Note: the PDK is modified. The flow below ran on ASAP7 with modified .lib files, in which the cells' delays, pin capacitances and power were randomly rescaled. The results are therefore not those of the original ASAP7. The other PDK files (.lef, .gds, wire RC) are unchanged.

===== src/rtl/uart_receiver.sv =====
// UART receive stage: 8N1 deserializer with a valid/read-acknowledge handshake
// and sticky framing-error and overrun flags.
module uart_receiver #(
  parameter int unsigned CLKS_PER_BIT = 868,
  parameter int unsigned DATA_LEN     = 8
) (
  input  logic                clk,
  input  logic                rst_n,
  input  logic                data_in,
  input  logic                re,
  input  logic                err_clr,
  output logic [DATA_LEN-1:0] data_out,
  output logic                valid,
  output logic                frame_err,
  output logic                overrun,
  output logic                busy
);

  localparam int unsigned CNT_W = $clog2(CLKS_PER_BIT);
  localparam int unsigned IDX_W = (DATA_LEN > 1) ? $clog2(DATA_LEN) : 1;

  localparam logic [CNT_W-1:0] HALF_LAST = CNT_W'(CLKS_PER_BIT / 2 - 1);
  localparam logic [CNT_W-1:0] BIT_LAST  = CNT_W'(CLKS_PER_BIT - 1);
  localparam logic [IDX_W-1:0] IDX_LAST  = IDX_W'(DATA_LEN - 1);

  typedef enum logic [2:0] {
    IDLE,
    START,
    DATA,
    STOP,
    WAIT_HIGH
  } state_t;

  state_t              state_q, state_d;
  logic [1:0]          sync_q;
  logic                rx_s;
  logic [CNT_W-1:0]    cnt_q, cnt_d;
  logic [IDX_W-1:0]    idx_q, idx_d;
  logic [DATA_LEN-1:0] shift_q, shift_d;
  logic [DATA_LEN-1:0] data_out_d;
  logic                valid_d;
  logic                frame_err_d;
  logic                overrun_d;

  // Two-flop synchronizer; idle-high so reset does not look like a start bit
  always_ff @(posedge clk or negedge rst_n) begin
    if (!rst_n) begin
      sync_q <= 2'b11;
    end else begin
      sync_q <= {sync_q[0], data_in};
    end
  end

  assign rx_s = sync_q[1];

  always_ff @(posedge clk or negedge rst_n) begin
    if (!rst_n) begin
      state_q   <= IDLE;
      cnt_q     <= '0;
      idx_q     <= '0;
      shift_q   <= '0;
      data_out  <= '0;
      valid     <= 1'b0;
      frame_err <= 1'b0;
      overrun   <= 1'b0;
    end else begin
      state_q   <= state_d;
      cnt_q     <= cnt_d;
      idx_q     <= idx_d;
      shift_q   <= shift_d;
      data_out  <= data_out_d;
      valid     <= valid_d;
      frame_err <= frame_err_d;
      overrun   <= overrun_d;
    end
  end

  // Next-state logic; clears are applied first so coincident error events win
  always_comb begin
    state_d     = state_q;
    cnt_d       = cnt_q + CNT_W'(1);
    idx_d       = idx_q;
    shift_d     = shift_q;
    data_out_d  = data_out;
    valid_d     = valid & ~re;
    frame_err_d = frame_err & ~err_clr;
    overrun_d   = overrun & ~err_clr;

    unique case (state_q)
      IDLE: begin
        cnt_d = '0;
        if (!rx_s) begin
          state_d = START;
        end
      end
      START: begin
        if (cnt_q == HALF_LAST) begin
          cnt_d   = '0;
          idx_d   = '0;
          state_d = rx_s ? IDLE : DATA;
        end
      end
      DATA: begin
        if (cnt_q == BIT_LAST) begin
          cnt_d          = '0;
          shift_d[idx_q] = rx_s;
          if (idx_q == IDX_LAST) begin
            state_d = STOP;
          end else begin
            idx_d = idx_q + IDX_W'(1);
          end
        end
      end
      STOP: begin
        if (cnt_q == BIT_LAST) begin
          cnt_d = '0;
          if (!rx_s) begin
            frame_err_d = 1'b1;
            state_d     = WAIT_HIGH;
          end else begin
            state_d = IDLE;
            if (!valid || re) begin
              data_out_d = shift_q;
              valid_d    = 1'b1;
            end else begin
              overrun_d = 1'b1;
            end
          end
        end
      end
      WAIT_HIGH: begin
        cnt_d = '0;
        if (rx_s) begin
          state_d = IDLE;
        end
      end
      default: begin
        cnt_d   = '0;
        state_d = IDLE;
      end
    endcase
  end

  assign busy = (state_q != IDLE);

endmodule


===== config.mk =====
export PLATFORM = asap7
export DESIGN_NAME = uart_receiver
export DESIGN_NICKNAME = d
export VERILOG_FILES = /design/src/rtl/uart_receiver.sv
export SDC_FILE = /design/constraint.sdc
export NUM_CORES = 1
export LEC_CHECK = 0
export ABC_AREA = 1
export BC_NLDM_LIB_FILES = /design/modified/asap7sc7p5t_AO_RVT_FF_nldm_211120.lib /design/modified/asap7sc7p5t_INVBUF_RVT_FF_nldm_220122.lib /design/modified/asap7sc7p5t_OA_RVT_FF_nldm_211120.lib /design/modified/asap7sc7p5t_SIMPLE_RVT_FF_nldm_211120.lib /design/modified/asap7sc7p5t_SEQ_RVT_FF_nldm_220123.lib
export CAP_MARGIN = 25
export CORE_AREA = 1 1 10.4 8.3
export CORNER = BC
export DETAILED_ROUTE_END_ITERATION = 12
export DIE_AREA = 0 0 11.4 9.3
export DONT_BUFFER_PORTS = 1
export PLACE_DENSITY_LB_ADDON = 0.12
export REMOVE_ABC_BUFFERS = 1
export SYNTH_ARGS = -nofsm -noshare
export SYNTH_HDL_FRONTEND = slang
export SYNTH_SLANG_ARGS = --single-unit

===== constraint.sdc =====
# times in ps, capacitances in fF
create_clock -name clk -period 430 [get_ports clk]
set_input_delay 43 -clock clk [delete_from_list [all_inputs] [get_ports clk]]
set_output_delay 43 -clock clk [all_outputs]
set_load 1 [all_outputs]

===== asap7_excerpts/config.mk =====
# Some lines of asap7/config.mk
# A value set with ?= is a default, which the design's own settings replace.
export DONT_USE_CELLS          = *x1p*_ASAP7* *xp*_ASAP7*
export DONT_USE_CELLS          += SDF* ICG*
export IO_PLACER_H             ?= M4
export IO_PLACER_V             ?= M5
export MIN_ROUTING_LAYER       ?= M2
export MIN_CLK_ROUTING_LAYER   ?= M4
export MAX_ROUTING_LAYER       ?= M7

===== asap7_excerpts/tech.lef =====
# Some lines of asap7/lef/asap7_tech_1x_201209.lef
LAYER M2
  TYPE ROUTING ;
  DIRECTION HORIZONTAL ;
  WIDTH 0.018 ;
  PITCH 0.045 0.036 ;
END M2
LAYER M3
  TYPE ROUTING ;
  DIRECTION VERTICAL ;
  PITCH 0.036 ;
  WIDTH 0.018 ;
END M3
LAYER M4
  TYPE ROUTING ;
  DIRECTION HORIZONTAL ;
  PITCH 0.048 ;
  WIDTH 0.024 ;
END M4
LAYER M5
  TYPE ROUTING ;
  DIRECTION VERTICAL ;
  PITCH 0.048 ;
  WIDTH 0.024 ;
END M5
LAYER M6
  TYPE ROUTING ;
  DIRECTION HORIZONTAL ;
  PITCH 0.064 ;
  WIDTH 0.032 ;
END M6
LAYER M7
  TYPE ROUTING ;
  DIRECTION VERTICAL ;
  PITCH 0.064 ;
  WIDTH 0.032 ;
  TYPE ROUTING ;
  DIRECTION VERTICAL ;
END M7
# Some lines of asap7/lef/asap7sc7p5t_28_R_1x_220121a.lef
SITE asap7sc7p5t
  CLASS CORE ;
  SIZE 0.054 BY 0.270 ;
END asap7sc7p5t

===== asap7_excerpts/setRC.tcl =====
# Some lines of asap7/setRC.tcl
# kohm/um and fF/um, for estimates until the routed wires are extracted.
set_layer_rc -layer M2 -resistance 4.62311E-02 -capacitance 1.84542E-01
set_layer_rc -layer M3 -resistance 3.63251E-02 -capacitance 1.53955E-01
set_layer_rc -layer M4 -resistance 2.03083E-02 -capacitance 1.89434E-01
set_layer_rc -layer M5 -resistance 1.93005E-02 -capacitance 1.71593E-01
set_layer_rc -layer M6 -resistance 1.18619E-02 -capacitance 1.76146E-01
set_layer_rc -layer M7 -resistance 1.25311E-02 -capacitance 1.47030E-01
set_wire_rc -signal -resistance 3.23151E-02 -capacitance 1.73323E-01
set_wire_rc -clock -resistance 5.13971E-02 -capacitance 1.44549E-01

===== asap7_excerpts/modified/cells.lib =====
/* Modified .lib (not the original ASAP7 values) */
/* An excerpt, not the whole library; the values are the modified ones that the flow read. It holds,
   for a selection of cell families, the type with the most total area after synthesis (run 1). Some
   cells of the worst setup path after synthesis (run 1) are included. Some of that path's arcs have
   their delay table, with only the index points near the path's slews and loads. Further tables are
   examples, with their first few index points only. Units and nominal conditions, the same in each
   file, are given once. Other cells, attributes and tables are omitted. */
/* /design/modified/asap7sc7p5t_AO_RVT_FF_nldm_211120.lib (modified) */
library (asap7sc7p5t_AO_RVT_FF_nldm_211120) {
  delay_model : table_lookup;
  capacitive_load_unit (1,ff);
  leakage_power_unit : "1pW";
  time_unit : "1ps";
  voltage_unit : "1V";
  nom_voltage : 0.77;
  lu_table_template (delay_template_7x7_x1) {
    variable_1 : input_net_transition;
    variable_2 : total_output_net_capacitance;
  }
  cell (AO21x1_ASAP7_75t_R) {
    area : 0.08748;
    leakage_power () {
      value : 167.311;
    }
    pin (Y) {
      direction : output;
      function : "(A1 * A2) + (B)";
      timing () {
        related_pin : "A1";
        timing_sense : positive_unate;
        timing_type : combinational;
        cell_rise (delay_template_7x7_x1) {
          index_1 ("5, 10, 20");
          index_2 ("0.72, 1.44, 2.88");
          values ( \
            "13.2899, 15.7416, 20.133", \
            "14.2362, 16.6919, 21.0775", \
            "15.803, 18.3036, 22.7358" \
          );
        }
      }
    }
    pin (A1) {
      direction : input;
      capacitance : 0.638608;
    }
    pin (A2) {
      direction : input;
      capacitance : 0.653198;
    }
    pin (B) {
      direction : input;
      capacitance : 0.653497;
    }
  }
}
/* /design/modified/asap7sc7p5t_INVBUF_RVT_FF_nldm_220122.lib (modified) */
library (asap7sc7p5t_INVBUF_RVT_FF_nldm_211120) {
  lu_table_template (delay_template_7x7_x1) {
    variable_1 : input_net_transition;
    variable_2 : total_output_net_capacitance;
  }
  cell (BUFx12f_ASAP7_75t_R) {
    area : 0.26244;
    leakage_power () {
      value : 1283.78;
    }
    pin (Y) {
      direction : output;
      function : "A";
      timing () {
        related_pin : "A";
        timing_sense : positive_unate;
        timing_type : combinational;
        cell_fall (delay_template_7x7_x1) {
          index_1 ("10, 20, 40");
          index_2 ("5.76, 11.52");
          values ( \
            "14.5475, 16.3832", \
            "17.7079, 19.5577", \
            "22.2855, 24.2301" \
          );
        }
      }
    }
    pin (A) {
      direction : input;
      capacitance : 2.65379;
    }
  }
  cell (INVx1_ASAP7_75t_R) {
    area : 0.04374;
    leakage_power () {
      value : 64.9062;
    }
    pin (Y) {
      direction : output;
      function : "!A";
    }
    pin (A) {
      direction : input;
      capacitance : 0.731576;
    }
  }
  cell (INVx3_ASAP7_75t_R) {
    area : 0.0729;
    pin (Y) {
      direction : output;
      function : "!A";
      timing () {
        related_pin : "A";
        timing_sense : negative_unate;
        timing_type : combinational;
        cell_rise (delay_template_7x7_x1) {
          index_1 ("20, 40, 80");
          index_2 ("1.44, 2.88, 5.76");
          values ( \
            "6.21157, 8.14482, 11.2014", \
            "8.23205, 10.8885, 15.0016", \
            "11.1167, 14.6204, 20.1791" \
          );
        }
      }
    }
    pin (A) {
      direction : input;
      capacitance : 2.09661;
    }
  }
}
/* /design/modified/asap7sc7p5t_OA_RVT_FF_nldm_211120.lib (modified) */
library (asap7sc7p5t_OA_RVT_FF_nldm_211120) {
  lu_table_template (delay_template_7x7_x1) {
    variable_1 : input_net_transition;
    variable_2 : total_output_net_capacitance;
  }
  cell (OAI21x1_ASAP7_75t_R) {
    area : 0.11664;
    leakage_power () {
      value : 118.131;
    }
    pin (Y) {
      direction : output;
      function : "(!A1 * !A2) + (!B)";
      timing () {
        related_pin : "A2";
        timing_sense : negative_unate;
        timing_type : combinational;
        cell_rise (delay_template_7x7_x1) {
          index_1 ("5, 10");
          index_2 ("0.72, 1.44, 2.88");
          values ( \
            "6.02177, 7.50532, 10.4233", \
            "6.94958, 8.45419, 11.3852" \
          );
        }
      }
    }
    pin (A1) {
      direction : input;
      capacitance : 1.21443;
    }
    pin (A2) {
      direction : input;
      capacitance : 1.05734;
    }
    pin (B) {
      direction : input;
      capacitance : 1.35131;
    }
  }
}
/* /design/modified/asap7sc7p5t_SIMPLE_RVT_FF_nldm_211120.lib (modified) */
library (asap7sc7p5t_SIMPLE_RVT_FF_nldm_250407) {
  lu_table_template (delay_template_7x7) {
    variable_1 : input_net_transition;
    variable_2 : total_output_net_capacitance;
  }
  power_lut_template (power_template_7x7) {
    variable_1 : input_transition_time;
    variable_2 : total_output_net_capacitance;
  }
  cell (AND2x2_ASAP7_75t_R) {
    area : 0.08748;
    cell_leakage_power : 144.395;
    leakage_power () {
      value : 144.395;
    }
    pin (Y) {
      direction : output;
      function : "(A * B)";
      timing () {
        related_pin : "A";
        timing_sense : positive_unate;
        timing_type : combinational;
        cell_rise (delay_template_7x7) {
          index_1 ("5, 10");
          index_2 ("1.44, 2.88");
          values ( \
            "15.5394, 18.2002", \
            "16.5766, 19.2349" \
          );
        }
      }
    }
    pin (A) {
      direction : input;
      capacitance : 0.548561;
    }
    pin (B) {
      direction : input;
      capacitance : 0.559701;
    }
  }
  cell (NAND2x1_ASAP7_75t_R) {
    area : 0.08748;
    cell_leakage_power : 94.9296;
    leakage_power () {
      value : 94.9296;
    }
    pin (Y) {
      direction : output;
      function : "(!A) + (!B)";
      internal_power () {
        related_pin : "B";
        rise_power (power_template_7x7) {
          index_1 ("5, 10, 20");
          index_2 ("0.72, 1.44, 2.88");
          values ( \
            "0.33928, 0.370942, 0.399913", \
            "0.309443, 0.336914, 0.368866", \
            "0.298895, 0.315329, 0.337376" \
          );
        }
      }
    }
    pin (A) {
      direction : input;
      capacitance : 1.00345;
    }
    pin (B) {
      direction : input;
      capacitance : 1.00491;
    }
  }
  cell (NAND2x2_ASAP7_75t_R) {
    area : 0.1458;
    pin (Y) {
      direction : output;
      function : "(!A) + (!B)";
      timing () {
        related_pin : "B";
        timing_sense : negative_unate;
        timing_type : combinational;
        cell_rise (delay_template_7x7) {
          index_1 ("5, 10, 20");
          index_2 ("1.44, 2.88, 5.76");
          values ( \
            "4.63006, 6.16302, 9.07616", \
            "5.78377, 7.33059, 10.2576", \
            "7.42432, 9.4643, 12.7151" \
          );
        }
      }
    }
    pin (A) {
      direction : input;
      capacitance : 1.95215;
    }
    pin (B) {
      direction : input;
      capacitance : 2.06624;
    }
  }
  cell (NOR2x1_ASAP7_75t_R) {
    area : 0.08748;
    cell_leakage_power : 70.6443;
    leakage_power () {
      value : 70.6443;
    }
    pin (Y) {
      direction : output;
      function : "(!A * !B)";
      internal_power () {
        related_pin : "B";
        rise_power (power_template_7x7) {
          index_1 ("5, 10, 20");
          index_2 ("0.72, 1.44, 2.88");
          values ( \
            "0.786749, 0.804931, 0.819554", \
            "0.766534, 0.781612, 0.801483", \
            "0.762962, 0.770612, 0.783285" \
          );
        }
      }
    }
    pin (A) {
      direction : input;
      capacitance : 1.03497;
    }
    pin (B) {
      direction : input;
      capacitance : 1.04898;
    }
  }
  cell (NOR2x2_ASAP7_75t_R) {
    area : 0.1458;
    pin (Y) {
      direction : output;
      function : "(!A * !B)";
      timing () {
        related_pin : "B";
        timing_sense : negative_unate;
        timing_type : combinational;
        cell_fall (delay_template_7x7) {
          index_1 ("10, 20");
          index_2 ("2.88, 5.76, 11.52, 23.04");
          values ( \
            "5.3283, 7.37284, 11.3361, 19.153", \
            "6.70074, 9.13314, 13.1538, 20.9974" \
          );
        }
      }
    }
    pin (A) {
      direction : input;
      capacitance : 2.00289;
    }
    pin (B) {
      direction : input;
      capacitance : 2.11525;
    }
  }
  cell (NOR3x2_ASAP7_75t_R) {
    area : 0.2916;
    pin (Y) {
      direction : output;
      function : "(!A * !B * !C)";
      timing () {
        related_pin : "A";
        timing_sense : negative_unate;
        timing_type : combinational;
        cell_fall (delay_template_7x7) {
          index_1 ("10, 20");
          index_2 ("5.76, 11.52");
          values ( \
            "8.03439, 12.0606", \
            "9.79864, 13.8612" \
          );
        }
      }
    }
    pin (A) {
      direction : input;
      capacitance : 2.75545;
    }
    pin (B) {
      direction : input;
      capacitance : 2.69367;
    }
    pin (C) {
      direction : input;
      capacitance : 2.50029;
    }
  }
  cell (TIEHIx1_ASAP7_75t_R) {
    area : 0.04374;
    cell_leakage_power : 1.48754;
    leakage_power () {
      value : 1.48754;
    }
    pin (H) {
      direction : output;
      function : "1";
    }
  }
  cell (XOR2x2_ASAP7_75t_R) {
    area : 0.16038;
    cell_leakage_power : 362.756;
    leakage_power () {
      value : 362.756;
    }
    pin (Y) {
      direction : output;
      function : "(A * !B) + (!A * B)";
      timing () {
        related_pin : "A";
        timing_sense : non_unate;
        timing_type : combinational;
        cell_rise (delay_template_7x7) {
          index_1 ("5, 10");
          index_2 ("1.44, 2.88, 5.76");
          values ( \
            "24.4097, 27.1416, 31.7921", \
            "25.9603, 28.6965, 33.346" \
          );
        }
      }
    }
    pin (A) {
      direction : input;
      capacitance : 1.29457;
    }
    pin (B) {
      direction : input;
      capacitance : 1.40626;
    }
  }
}
/* /design/modified/asap7sc7p5t_SEQ_RVT_FF_nldm_220123.lib (modified) */
library (asap7sc7p5t_SEQ_RVT_FF_nldm_220123) {
  lu_table_template (delay_template_7x7) {
    variable_1 : input_net_transition;
    variable_2 : total_output_net_capacitance;
  }
  power_lut_template (passive_power_template_7x1) {
    variable_1 : input_transition_time;
  }
  cell (DFFASRHQNx1_ASAP7_75t_R) {
    area : 0.37908;
    leakage_power () {
      value : 499.558;
    }
    pin (QN) {
      direction : output;
      function : "IQN";
      timing () {
        related_pin : "CLK";
        timing_sense : non_unate;
        timing_type : rising_edge;
        cell_fall (delay_template_7x7) {
          index_1 ("5, 10");
          index_2 ("1.44, 2.88, 5.76");
          values ( \
            "42.0583, 48.6269, 58.6455", \
            "43.657, 50.2263, 60.2419" \
          );
        }
      }
    }
    pin (CLK) {
      direction : input;
      capacitance : 0.548436;
      internal_power () {
        when : "(!D * !RESETN * !SETN * !QN)";
        rise_power (passive_power_template_7x1) {
          index_1 ("5, 10, 20");
          values ( \
            "0.505095, 0.497787, 0.490708" \
          );
        }
      }
    }
    pin (D) {
      direction : input;
      capacitance : 0.679538;
    }
    pin (RESETN) {
      direction : input;
      capacitance : 0.875171;
    }
    pin (SETN) {
      direction : input;
      capacitance : 1.26926;
    }
    ff (IQN,IQNN) {
      clear : "!SETN";
      clocked_on : "CLK";
      next_state : "!D";
      preset : "!RESETN";
    }
  }
}

The following results are with the modified .lib, not the original.
Word level (Yosys, flattened, before mapping)
Cells that the tools add are included.
{"block": "totals", "register_bits": 37, "input_bits": 5, "out_inout_bits": 12, "elab_cells": 73}
{"block": "op_classes", "addsub": 2, "magnitude_cmp": 2, "n_eq_ne": 14, "muxes": 30, "bitwise_logic": 5, "reduce_logical": 11}
{"cell": "two-way mux 3 bit", "n": 10}
{"cell": "two-way mux 10 bit", "n": 2}
{"cell": "one-hot mux 10 bit (2 select lines)", "n": 1}
{"cell": "one-hot mux 3 bit (5 select lines)", "n": 1}
{"cell": "!= test 2 bit, second input constant", "n": 7}
{"cell": "two-way mux 1 bit", "n": 12}
{"cell": "adder 10 x 1 -> 10 bit, second input constant", "n": 1}
{"cell": "equality test 10 bit, second input constant", "n": 1}
{"cell": "equality test 10 x 9 -> 1 bit, second input constant", "n": 1}
{"cell": "bitwise mux 8 bit", "n": 1}
{"cell": "AND reduction 4 bit", "n": 2}
{"cell": "equality test 3 x 2 -> 1 bit, second input constant", "n": 2}
{"cell": "equality test 3 bit, second input constant", "n": 2}
{"cell": "one-hot mux 3 bit (2 select lines)", "n": 1}
{"cell": "AND reduction 6 bit", "n": 1}
{"cell": "less-than comparator 3 x 4 -> 1 bit, second input constant", "n": 1}
{"cell": "adder 3 x 1 -> 3 bit, second input constant", "n": 1}
{"cell": "AND 1 bit", "n": 3}
{"cell": "demux 1 bit (select 3 bit)", "n": 1}
{"cell": "equality test 3 x 1 -> 1 bit, second input constant", "n": 1}
{"cell": ">= comparator 3 x 1 -> 1 bit, second input constant", "n": 1}
{"cell": "logical NOT 3 bit", "n": 1}
{"cell": "nonzero test 3 bit", "n": 1}
{"cell": "two-way mux 2 bit", "n": 1}
{"cell": "7 further kinds", "n": 8}

Depth between registers and ports, before layout
Gate-level depths: netlist (run 1).
{"block": "depth", "depth_word": 6, "depth_mapped": 10, "depth_no_buf": 10}

Least setup slack after synthesis (run 1)
No wires, ideal clock.
{"block": "synth_path", "path_type": "register to register", "startpoint": "register cnt_q[4]", "endpoint": "register data_out[0]", "setup_time_ps": 15.6, "t_arrival_ps": 134.7, "required_time_ps": 414.4, "slack_ps": 279.6, "stages_incl_launch_ff": 9, "n_path_buf": 1, "synth_period_minus_slack_ps": 150.4, "cell_sequence": "DFFASRHQNx1 > INVx3 > NOR2x2 > NAND2x2 > NOR3x2 > NAND2x2 > NOR2x2 > BUFx12f > OAI21x1"}
{"block": "synth_between", "elab_chain_len": 2}
{"item": "start, declared", "line_no": "37", "text": "logic [CNT_W-1:0] cnt_q, cnt_d;"}
{"item": "start signal, assigned", "line_no": "68", "text": "cnt_q <= cnt_d;"}
{"item": "equality test 10 bit", "line_no": "115", "text": "if (cnt_q == BIT_LAST) begin"}
{"item": "AND reduction 4 bit (no source line)"}
{"item": "end signal, assigned", "line_no": "71", "text": "data_out <= data_out_d;"}
{"item": "end, declared", "line_no": "12", "text": "output logic [DATA_LEN-1:0] data_out,"}
No other way between the ends.
A chain may end at the register's enable or synchronous reset.

Worst setup path in the final report (run 1)
{"block": "layout_path", "startpoint": "register state_q[2]", "endpoint": "output busy"}
{"block": "layout_between", "elab_chain_len": 1}
{"item": "start, declared", "line_no": "34", "text": "state_t state_q, state_d;"}
{"item": "start signal, assigned", "line_no": "67", "text": "state_q <= state_d;"}
{"item": "nonzero test 3 bit", "line_no": "144", "text": "assign busy = (state_q != IDLE);"}
{"item": "end, declared", "line_no": "16", "text": "output logic busy"}
No other way between the ends.

The excerpt's cells in the synthesized netlist (run 1)
{"cell_type": "DFFASRHQNx1", "n": 37, "total_area_um2": 14.026}
{"cell_type": "NOR2x1", "n": 65, "total_area_um2": 5.686}
{"cell_type": "NAND2x1", "n": 31, "total_area_um2": 2.712}
{"cell_type": "INVx1", "n": 37, "total_area_um2": 1.618}
{"cell_type": "OAI21x1", "n": 13, "total_area_um2": 1.516}
{"cell_type": "NAND2x2", "n": 4, "total_area_um2": 0.583}
{"cell_type": "XOR2x2", "n": 3, "total_area_um2": 0.481}
{"cell_type": "NOR2x2", "n": 3, "total_area_um2": 0.437}
{"cell_type": "NOR3x2", "n": 1, "total_area_um2": 0.292}
{"cell_type": "BUFx12f", "n": 1, "total_area_um2": 0.262}
{"cell_type": "AND2x2", "n": 2, "total_area_um2": 0.175}
{"cell_type": "AO21x1", "n": 2, "total_area_um2": 0.175}
{"cell_type": "INVx3", "n": 1, "total_area_um2": 0.073}
{"cell_type": "TIEHIx1", "n": 1, "total_area_um2": 0.044}
{"cell_type": "types not in the excerpt (9)", "n": 44, "total_area_um2": 5.628}
{"cell_type": "all cells", "n": 245, "total_area_um2": 33.709}

Slew, load and delay along the worst setup path after synthesis (run 1)
No wires, ideal clock.
{"block": "synth_launch", "path_type": "register to register", "launch_clock_arrival_ps": 0.0}
{"cell_type": "DFFASRHQNx1", "pins": "CLK to QN", "edge_in_out": "rise to fall", "input_transition_ps": 0.0, "load_fF": 5.14, "arc_delay_ps": 54.9}
{"cell_type": "INVx3", "pins": "A to Y", "edge_in_out": "fall to rise", "input_transition_ps": 39.0, "load_fF": 4.18, "arc_delay_ps": 12.6}
{"cell_type": "NOR2x2", "pins": "A to Y", "edge_in_out": "rise to fall", "input_transition_ps": 15.2, "load_fF": 2.07, "arc_delay_ps": 6.1}
{"cell_type": "NAND2x2", "pins": "B to Y", "edge_in_out": "fall to rise", "input_transition_ps": 6.6, "load_fF": 2.76, "arc_delay_ps": 6.4}
{"cell_type": "NOR3x2", "pins": "A to Y", "edge_in_out": "rise to fall", "input_transition_ps": 10.6, "load_fF": 8.14, "arc_delay_ps": 9.8}
{"cell_type": "NAND2x2", "pins": "B to Y", "edge_in_out": "fall to rise", "input_transition_ps": 17.2, "load_fF": 4.28, "arc_delay_ps": 10.4}
{"cell_type": "NOR2x2", "pins": "B to Y", "edge_in_out": "rise to fall", "input_transition_ps": 13.6, "load_fF": 8.68, "arc_delay_ps": 10.0}
{"cell_type": "BUFx12f", "pins": "A to Y", "edge_in_out": "fall to fall", "input_transition_ps": 15.4, "load_fF": 10.47, "arc_delay_ps": 17.7}
{"cell_type": "OAI21x1", "pins": "A2 to Y", "edge_in_out": "fall to rise", "input_transition_ps": 9.5, "load_fF": 0.68, "arc_delay_ps": 6.8}
{"block": "synth_capture", "t_arrival_ps": 134.7, "required_time_ps": 414.4, "slack_ps": 279.6}

The following results are with the modified .lib, not the original.
==> results of run 1 <==
-- metrics by stage --
stage	worst slack (ps)	instances
after detailed placement	271	329
after CTS	242	341
final	245	341
after floorplan	279	277
after global placement	272	329
after global routing	239	341
-- final timing paths --
check,endpoint,slack (ps),depth (start not counted)
max,busy,245,3
max reg2reg,state_q[2],263,7
min,valid,3,3
min reg2reg,sync_q[1],32,1
min in group asynchronous,idx_q[2],22,1
max in group asynchronous,sync_q[1],352,1
-- layer usage --
| metal | part of all wire (%) | up-vias |
|---|---|---|
| M4 | 6.7 | 14 |
| M6 | 0 | 0 |
| M3 | 43 | 66 |
| M7 | 0 | - |
| M1 | - | 781 |
| M2 | 49 | 1065 |
| M5 | 1.8 | 0 |
-- layout by cell type (no fill, tap or decap), drive strengths merged, types with 3 or more instances in the layout --
cell and count:
NOR2 68, INV 48, DFFASRHQN 37, TIEHI 37, NAND2 35, NOR3 23, OAI21 13, BUF 10
NAND3 4, OA21 3, XOR2 3
-- kinds of logic (layout without fill, tap and decap cells) --
logic type	Yosys count	count (layout)	synth area share, %
buffers and inverters	50	58	7.92
AO/OA/AOI/OAI	20	20	6.70
XOR/XNOR	3	3	1.43
other	1	37	0.130
AND/OR/NAND/NOR	134	134	42.2
flip-flops	37	37	41.6
-- worst register-to-register path: stages, from the launching register on --
cell and delay (ps):
DFFASRHQNx1 70, INVx2 21, NAND2x1 9, NAND2x1 14, OAI21x1 17, NOR3x1 12, NOR2x1 6, NOR2x1 5
-- layout make-up --
type,instances,share of cell area [%]
tie cells,37,4.35
repair buffers,4,0.783
well taps,52,4.07
multi-input cells,157,45.6
clock inverters,2,0.431
inverters,46,5.80
flip-flops and latches,37,37.7
clock buffers,6,1.29
-- flip-flops by register name (all words and copies together), names as in the netlist --
| signal | flops |
|---|---|
| idx_q | 3 |
| state_q | 3 |
| cnt_q | 10 |
| data_out | 8 |
| overrun | 1 |
| valid | 1 |
| sync_q | 2 |
| shift_q | 8 |
| frame_err | 1 |
-- power groups by stage --
stage / Sequential [mW] / Clock, mW / Combinational [mW]
after floorplan: 0.131 / 0 / 0.00605
after global placement: 0.131 / 0 / 0.00635
after detailed placement: 0.131 / 0 / 0.00638
after CTS: 0.127 / 0.0773 / 0.0101
after global routing: 0.128 / 0.0804 / 0.0109
final: 0.127 / 0.0755 / 0.0101
==> impl_metrics.json, run 1 <==
{
  "outcome": "finished clean",
  "fin_crit_ps": 185,
  "critical_path.cell_chain": "INVx1 > NOR2x1 > NAND2x1",
  "viasPerCell": 5.65,
  "setup_tns_ps": 0,
  "start_util_pct": 51.4,
  "setup_viol_count_final": 0,
  "fin_hold_ws_ps": 2.58,
  "min-delay-start": "re",
  "yosysMostFrequentCell": "NOR2x1",
  "m3_length_um": 208,
  "ant_nets": 0,
  "synth_flop_cell": "DFFASRHQNx1",
  "yosys_warnings": 1,
  "grt_usage_pct": 6.04,
  "post-route-util_pct": 56.8,
  "worstPathArrival_ps": 142,
  "worstPathRequired_ps": 387,
  "ir_worst_vdd_mv": 1.48,
  "ys_types": 23,
  "power_uw": 213,
  "wl_m4_um": 33,
  "syn-instance-count": 245,
  "use_m4_pct": 2.06,
  "cpPeakStageDelay_ps": 55,
  "skew_ps": 4.44,
  "slew_viol_final": 0,
  "cts_tree": "done",
  "worst_slew_pin_slew_ps": 135,
  "switching_share_pct": 27.8,
  "ys_seq_area_share_pct": 41.6,
  "dpl_cell_area_sq_um": 36.3,
  "slowest_stage": "DFFASRHQNx1",
  "wl_um": 489,
  "cts.htree.levels": 2,
  "synthArstFlopShare_pct": 100,
  "ys_top_cells_by_count": "NOR2x1 (65), DFFASRHQNx1 (37), INVx1 (37)",
  "place_congestion": 0.553,
  "synthesis.area_sq_um": 33.7,
  "powerDensity_nw_per_um2": 5720,
  "cp-startpoint": "state_q[2]",
  "clk_path_buf_depth": 2,
  "comb_power_share_pct": 4.7,
  "p_int_uw": 154,
  "nFillCells": 379,
  "cp-start-kind": "flip-flop",
  "relSlewSlack_pct": 57.8,
  "io_pins": 17,
  "finalInstanceArea_sq_um": 37.2,
  "clk_pin_slew_ps": 30,
  "grtUsagem3_pct": 9.82,
  "gr-total-overflow": 0,
  "clk_latency_ps": 43,
  "remaining_drc_errors": 0,
  "p_seq_share_pct": 59.8,
  "cp.buffers_inverters": 1,
  "wl_m2_um": 238,
  "core_sq_um": 65.6,
  "grt_pass1_vias": 1729,
  "dieArea_sq_um": 106,
  "hpwl_um": 375,
  "power.switching_uw": 59.2,
  "r2r_start": "idx_q[2]",
  "cp_max_fo": 5,
  "hold_buffers": 4,
  "cts_resized": 0,
  "leakage_nw": 29.5,
  "antenna_cells": 0,
  "postSynthAreaPerCell_sq_um": 0.138,
  "detail_route.wl_per_cell_um": 1.43,
  "numCtsBuffers": 5,
  "floorplan.die.height_um": 9.30,
  "io_buffers": 0,
  "die_x_um": 11.4,
  "cp-end-kind": "primary output",
  "fin_nets": 293,
  "cp_top_family": "flip-flops",
  "dr.pass1.iters": 3,
  "synth_top_area_share_pct": 41.6,
  "grt_pass1_wl_um": 823,
  "grt_max_degree": 38,
  "maxCapViolCount": 0,
  "synth_top_area_cell": "DFFASRHQNx1",
  "drt_iter0_drc": 33,
  "finalCritPeriodShare_pct": 43.1,
  "hold_viol_final": 0,
  "p_clk_share_pct": 35.5,
  "crit_type": "flip-flop to primary output",
  "max_freq_mhz": 5400,
  "ff_latch_area_sq_um": 14.0,
  "drive_gt1_share_pct": 12.8,
  "rows": 26,
  "cts-root-buf": "BUFx2",
  "globalRoutem2Util_pct": 16.2,
  "rsz0062_at_grt": "false",
  "synthTopCellsByArea": "DFFASRHQNx1 (42%), NOR2x1 (17%), NOR3x1 (10%), NAND2x1 (8.0%), INVx1 (4.8%)",
  "areaGrowthSynthToFinish_pct": 10.4,
  "busiest_layer": "M2",
  "multi_input_area_sq_um": 17.0,
  "ys_ff_latch": 37,
  "cts_setup_buffers": 0,
  "clock-sinks": 37,
  "via_count": 1926,
  "min_path_type": "primary input to flip-flop"
}
(Power assumes the default switching activity.)
==> run 2: changes to the inputs <==
==> constraint.sdc (replaced) <==
# times in ps, capacitances in fF
create_clock -name clk -period 172 [get_ports clk]
set_input_delay 17.2 -clock clk [delete_from_list [all_inputs] [get_ports clk]]
set_output_delay 17.2 -clock clk [all_outputs]
set_load 1 [all_outputs]
The following results are with the modified .lib, not the original.
==> run 2 against run 1 <==
Compared with the run above:
- sequential share of layout area decreased by 0.84 points
- clock-buffer cell count increased by 1
- sequential cell count unchanged
- register-to-register slack got worse by 260 ps
- sequential power increased to 2.5 times the previous value
- final cell count increased by 3.2%
- non-clock buffer count increased by 11
- critical path type is now flip-flop to flip-flop
- global-route usage increased by 0.10 points
- final area increased by 2.3%
- core utilization increased by 1.3 points
- clock skew decreased by 0.46 ps
- wire length unchanged
- largest cell class unchanged
==> impl_metrics.json, run 2 (synthesized netlist as in run 1, its figures left out) <==
{
  "setup_viol_count_final": 0,
  "dpl_cell_area_sq_um": 36.6,
  "rsz0062_at_grt": "false",
  "r2r_end": "shift_q[6]",
  "outcome": "finished clean",
  "setup_tns_ps": 0,
  "start_util_pct": 51.4,
  "top_register": "cnt_q",
  "slew_viol_final": 0,
  "cp.buffers_inverters": 1,
  "reg_top3": "cnt_q x10, data_out x8, shift_q x8",
  "numCtsBuffers": 5,
  "cp_top_family": "simple AND/OR/NAND/NOR gates",
  "cts.htree.levels": 2,
  "finalInstanceArea_sq_um": 38.1,
  "clk_latency_ps": 42,
  "die_x_um": 11.4,
  "final_common_cell": "NOR2x1",
  "drt_iter0_drc": 18,
  "remaining_drc_errors": 0,
  "cpPeakStageDelay_ps": 55,
  "leakage_nw": 31.6,
  "cp_max_fo": 5,
  "crit_type": "flip-flop to flip-flop",
  "powerDensity_nw_per_um2": 14000,
  "cts_setup_buffers": 0,
  "cp-startpoint": "state_q[2]",
  "wl_um": 489,
  "ant_nets": 0,
  "fin_cells": 352,
  "final_cell_mix": "NOR2x1 (65), INVx1 (37), DFFASRHQNx1 (37), TIEHIx1 (37), NAND2x1 (31)",
  "max_freq_mhz": 6060,
  "fin_hold_ws_ps": 3.06,
  "worst_slew_pin_slew_ps": 138,
  "cts_tree": "done",
  "floorplan.die.height_um": 9.30,
  "areaGrowthSynthToFinish_pct": 12.9,
  "detail_route.wl_per_cell_um": 1.39,
  "post-route-util_pct": 58.0,
  "hpwl_um": 380,
  "cp-start-kind": "flip-flop",
  "cp-end-kind": "flip-flop",
  "dr.pass1.iters": 3,
  "grt_pass1_vias": 1840,
  "fin_crit_ps": 165,
  "place_congestion": 0.553,
  "ir_worst_vdd_mv": 4.11,
  "rows": 26,
  "worstPathRequired_ps": 201,
  "maxCapViolCount": 0,
  "drive_gt1_share_pct": 16.0,
  "worstSetupEndpoint": "shift_q[6]",
  "reg2regPathDepth": 7,
  "slowest_stage": "DFFASRHQNx1",
  "relSlewSlack_pct": 56.8,
  "worstPathArrival_ps": 194,
  "io_buffers": 0,
  "min_path_type": "primary input to flip-flop",
  "cts-root-buf": "BUFx2",
  "gr-total-overflow": 0,
  "place_inst": 333,
  "nFillCells": 385,
  "cpMostUsedCell": "NOR2x1",
  "hold_depth": 5,
  "grt_pass1_wl_um": 848,
  "viasPerCell": 5.62,
  "grt_max_degree": 38,
  "antenna_cells": 0,
  "io_pins": 17,
  "fin_nets": 304,
  "largest_reg_flops": 10,
  "skew_ps": 3.98,
  "cp.depth": 7,
  "dieArea_sq_um": 106,
  "via_count": 1979,
  "clk_pin_slew_ps": 29,
  "rrSetupSlack_ps": 7,
  "grt_usage_pct": 6.14,
  "r2r_start": "state_q[2]",
  "critical_path.cell_chain": "INVx1 > NOR2x1 > NAND2x1 > NOR2x1 > NAND3x1 > NOR3x1 > NOR2x1",
  "finalCritPeriodShare_pct": 95.9,
  "clk_path_buf_depth": 2,
  "hold_viol_final": 0,
  "clock-sinks": 37,
  "core_sq_um": 65.6
}
run 2: layout make-up:
type / count / area (sq um) / share of cell area [%]
clock inverter: 1 / 0.0729 / 0.191
multi-input combinational: 157 / 17.0 / 44.6
sequential: 37 / 14.0 / 36.8
tap: 52 / 1.52 / 3.98
clock buffer: 7 / 0.554 / 1.46
tie: 37 / 1.62 / 4.25
inverter: 46 / 2.16 / 5.67
timing repair buffer: 15 / 1.15 / 3.03
run 2: through the flow:
stage	setup slack (ps)	total power [mW]
final	7.04	0.532
after global routing	1.63	0.547
after CTS	8.11	0.536
after detailed placement	14.0	0.345
after global placement	14.6	0.345
after floorplan	20.7	0.343
run 2: repair_timing:
item | CTS | global route
resized for setup | 0 | 0
hold endpoints to repair | 49 | 0
hold buffers | 11 | 0
run 2: worst min-delay path by stage:
stage	startpoint	end
2_1_floorplan	rst_n	sync_q[0]
3_3_place_gp	rst_n	data_out[6]
3_5_place_dp	rst_n	idx_q[1]
4_1_cts	re	valid
5_1_grt	re	valid
6_report	re	valid
run 2: worst register-to-register path, stage delays in order, from the launching register on:
cell	delay (ps)
DFFASRHQNx1	55
INVx1	23
NOR2x1	14
NAND2x1	13
NOR2x1	12
NAND3x1	21
NOR3x1	8
NOR2x1	5
run 2: layer usage:
| layer | vias up | GRT usage (%) | routed length [um] |
|---|---|---|---|
| M1 | 803 | - | - |
| M2 | 1087 | 16.4 | 237 |
| M3 | 78 | 10.1 | 203 |
| M4 | 11 | 2.14 | 39 |
| M5 | 0 | 1.65 | 9 |
| M6 | 0 | 0 | 0 |
| M7 | - | 0 | 0 |
run 2: power by group:
part | internal, mW | leakage [nW] | switching (mW)
combinational | 0.00711 | 20.3 | 0.0216
sequential | 0.314 | 10.4 | 0.00435
clock | 0.0700 | 0.953 | 0.115
total | 0.391 | 31.6 | 0.141
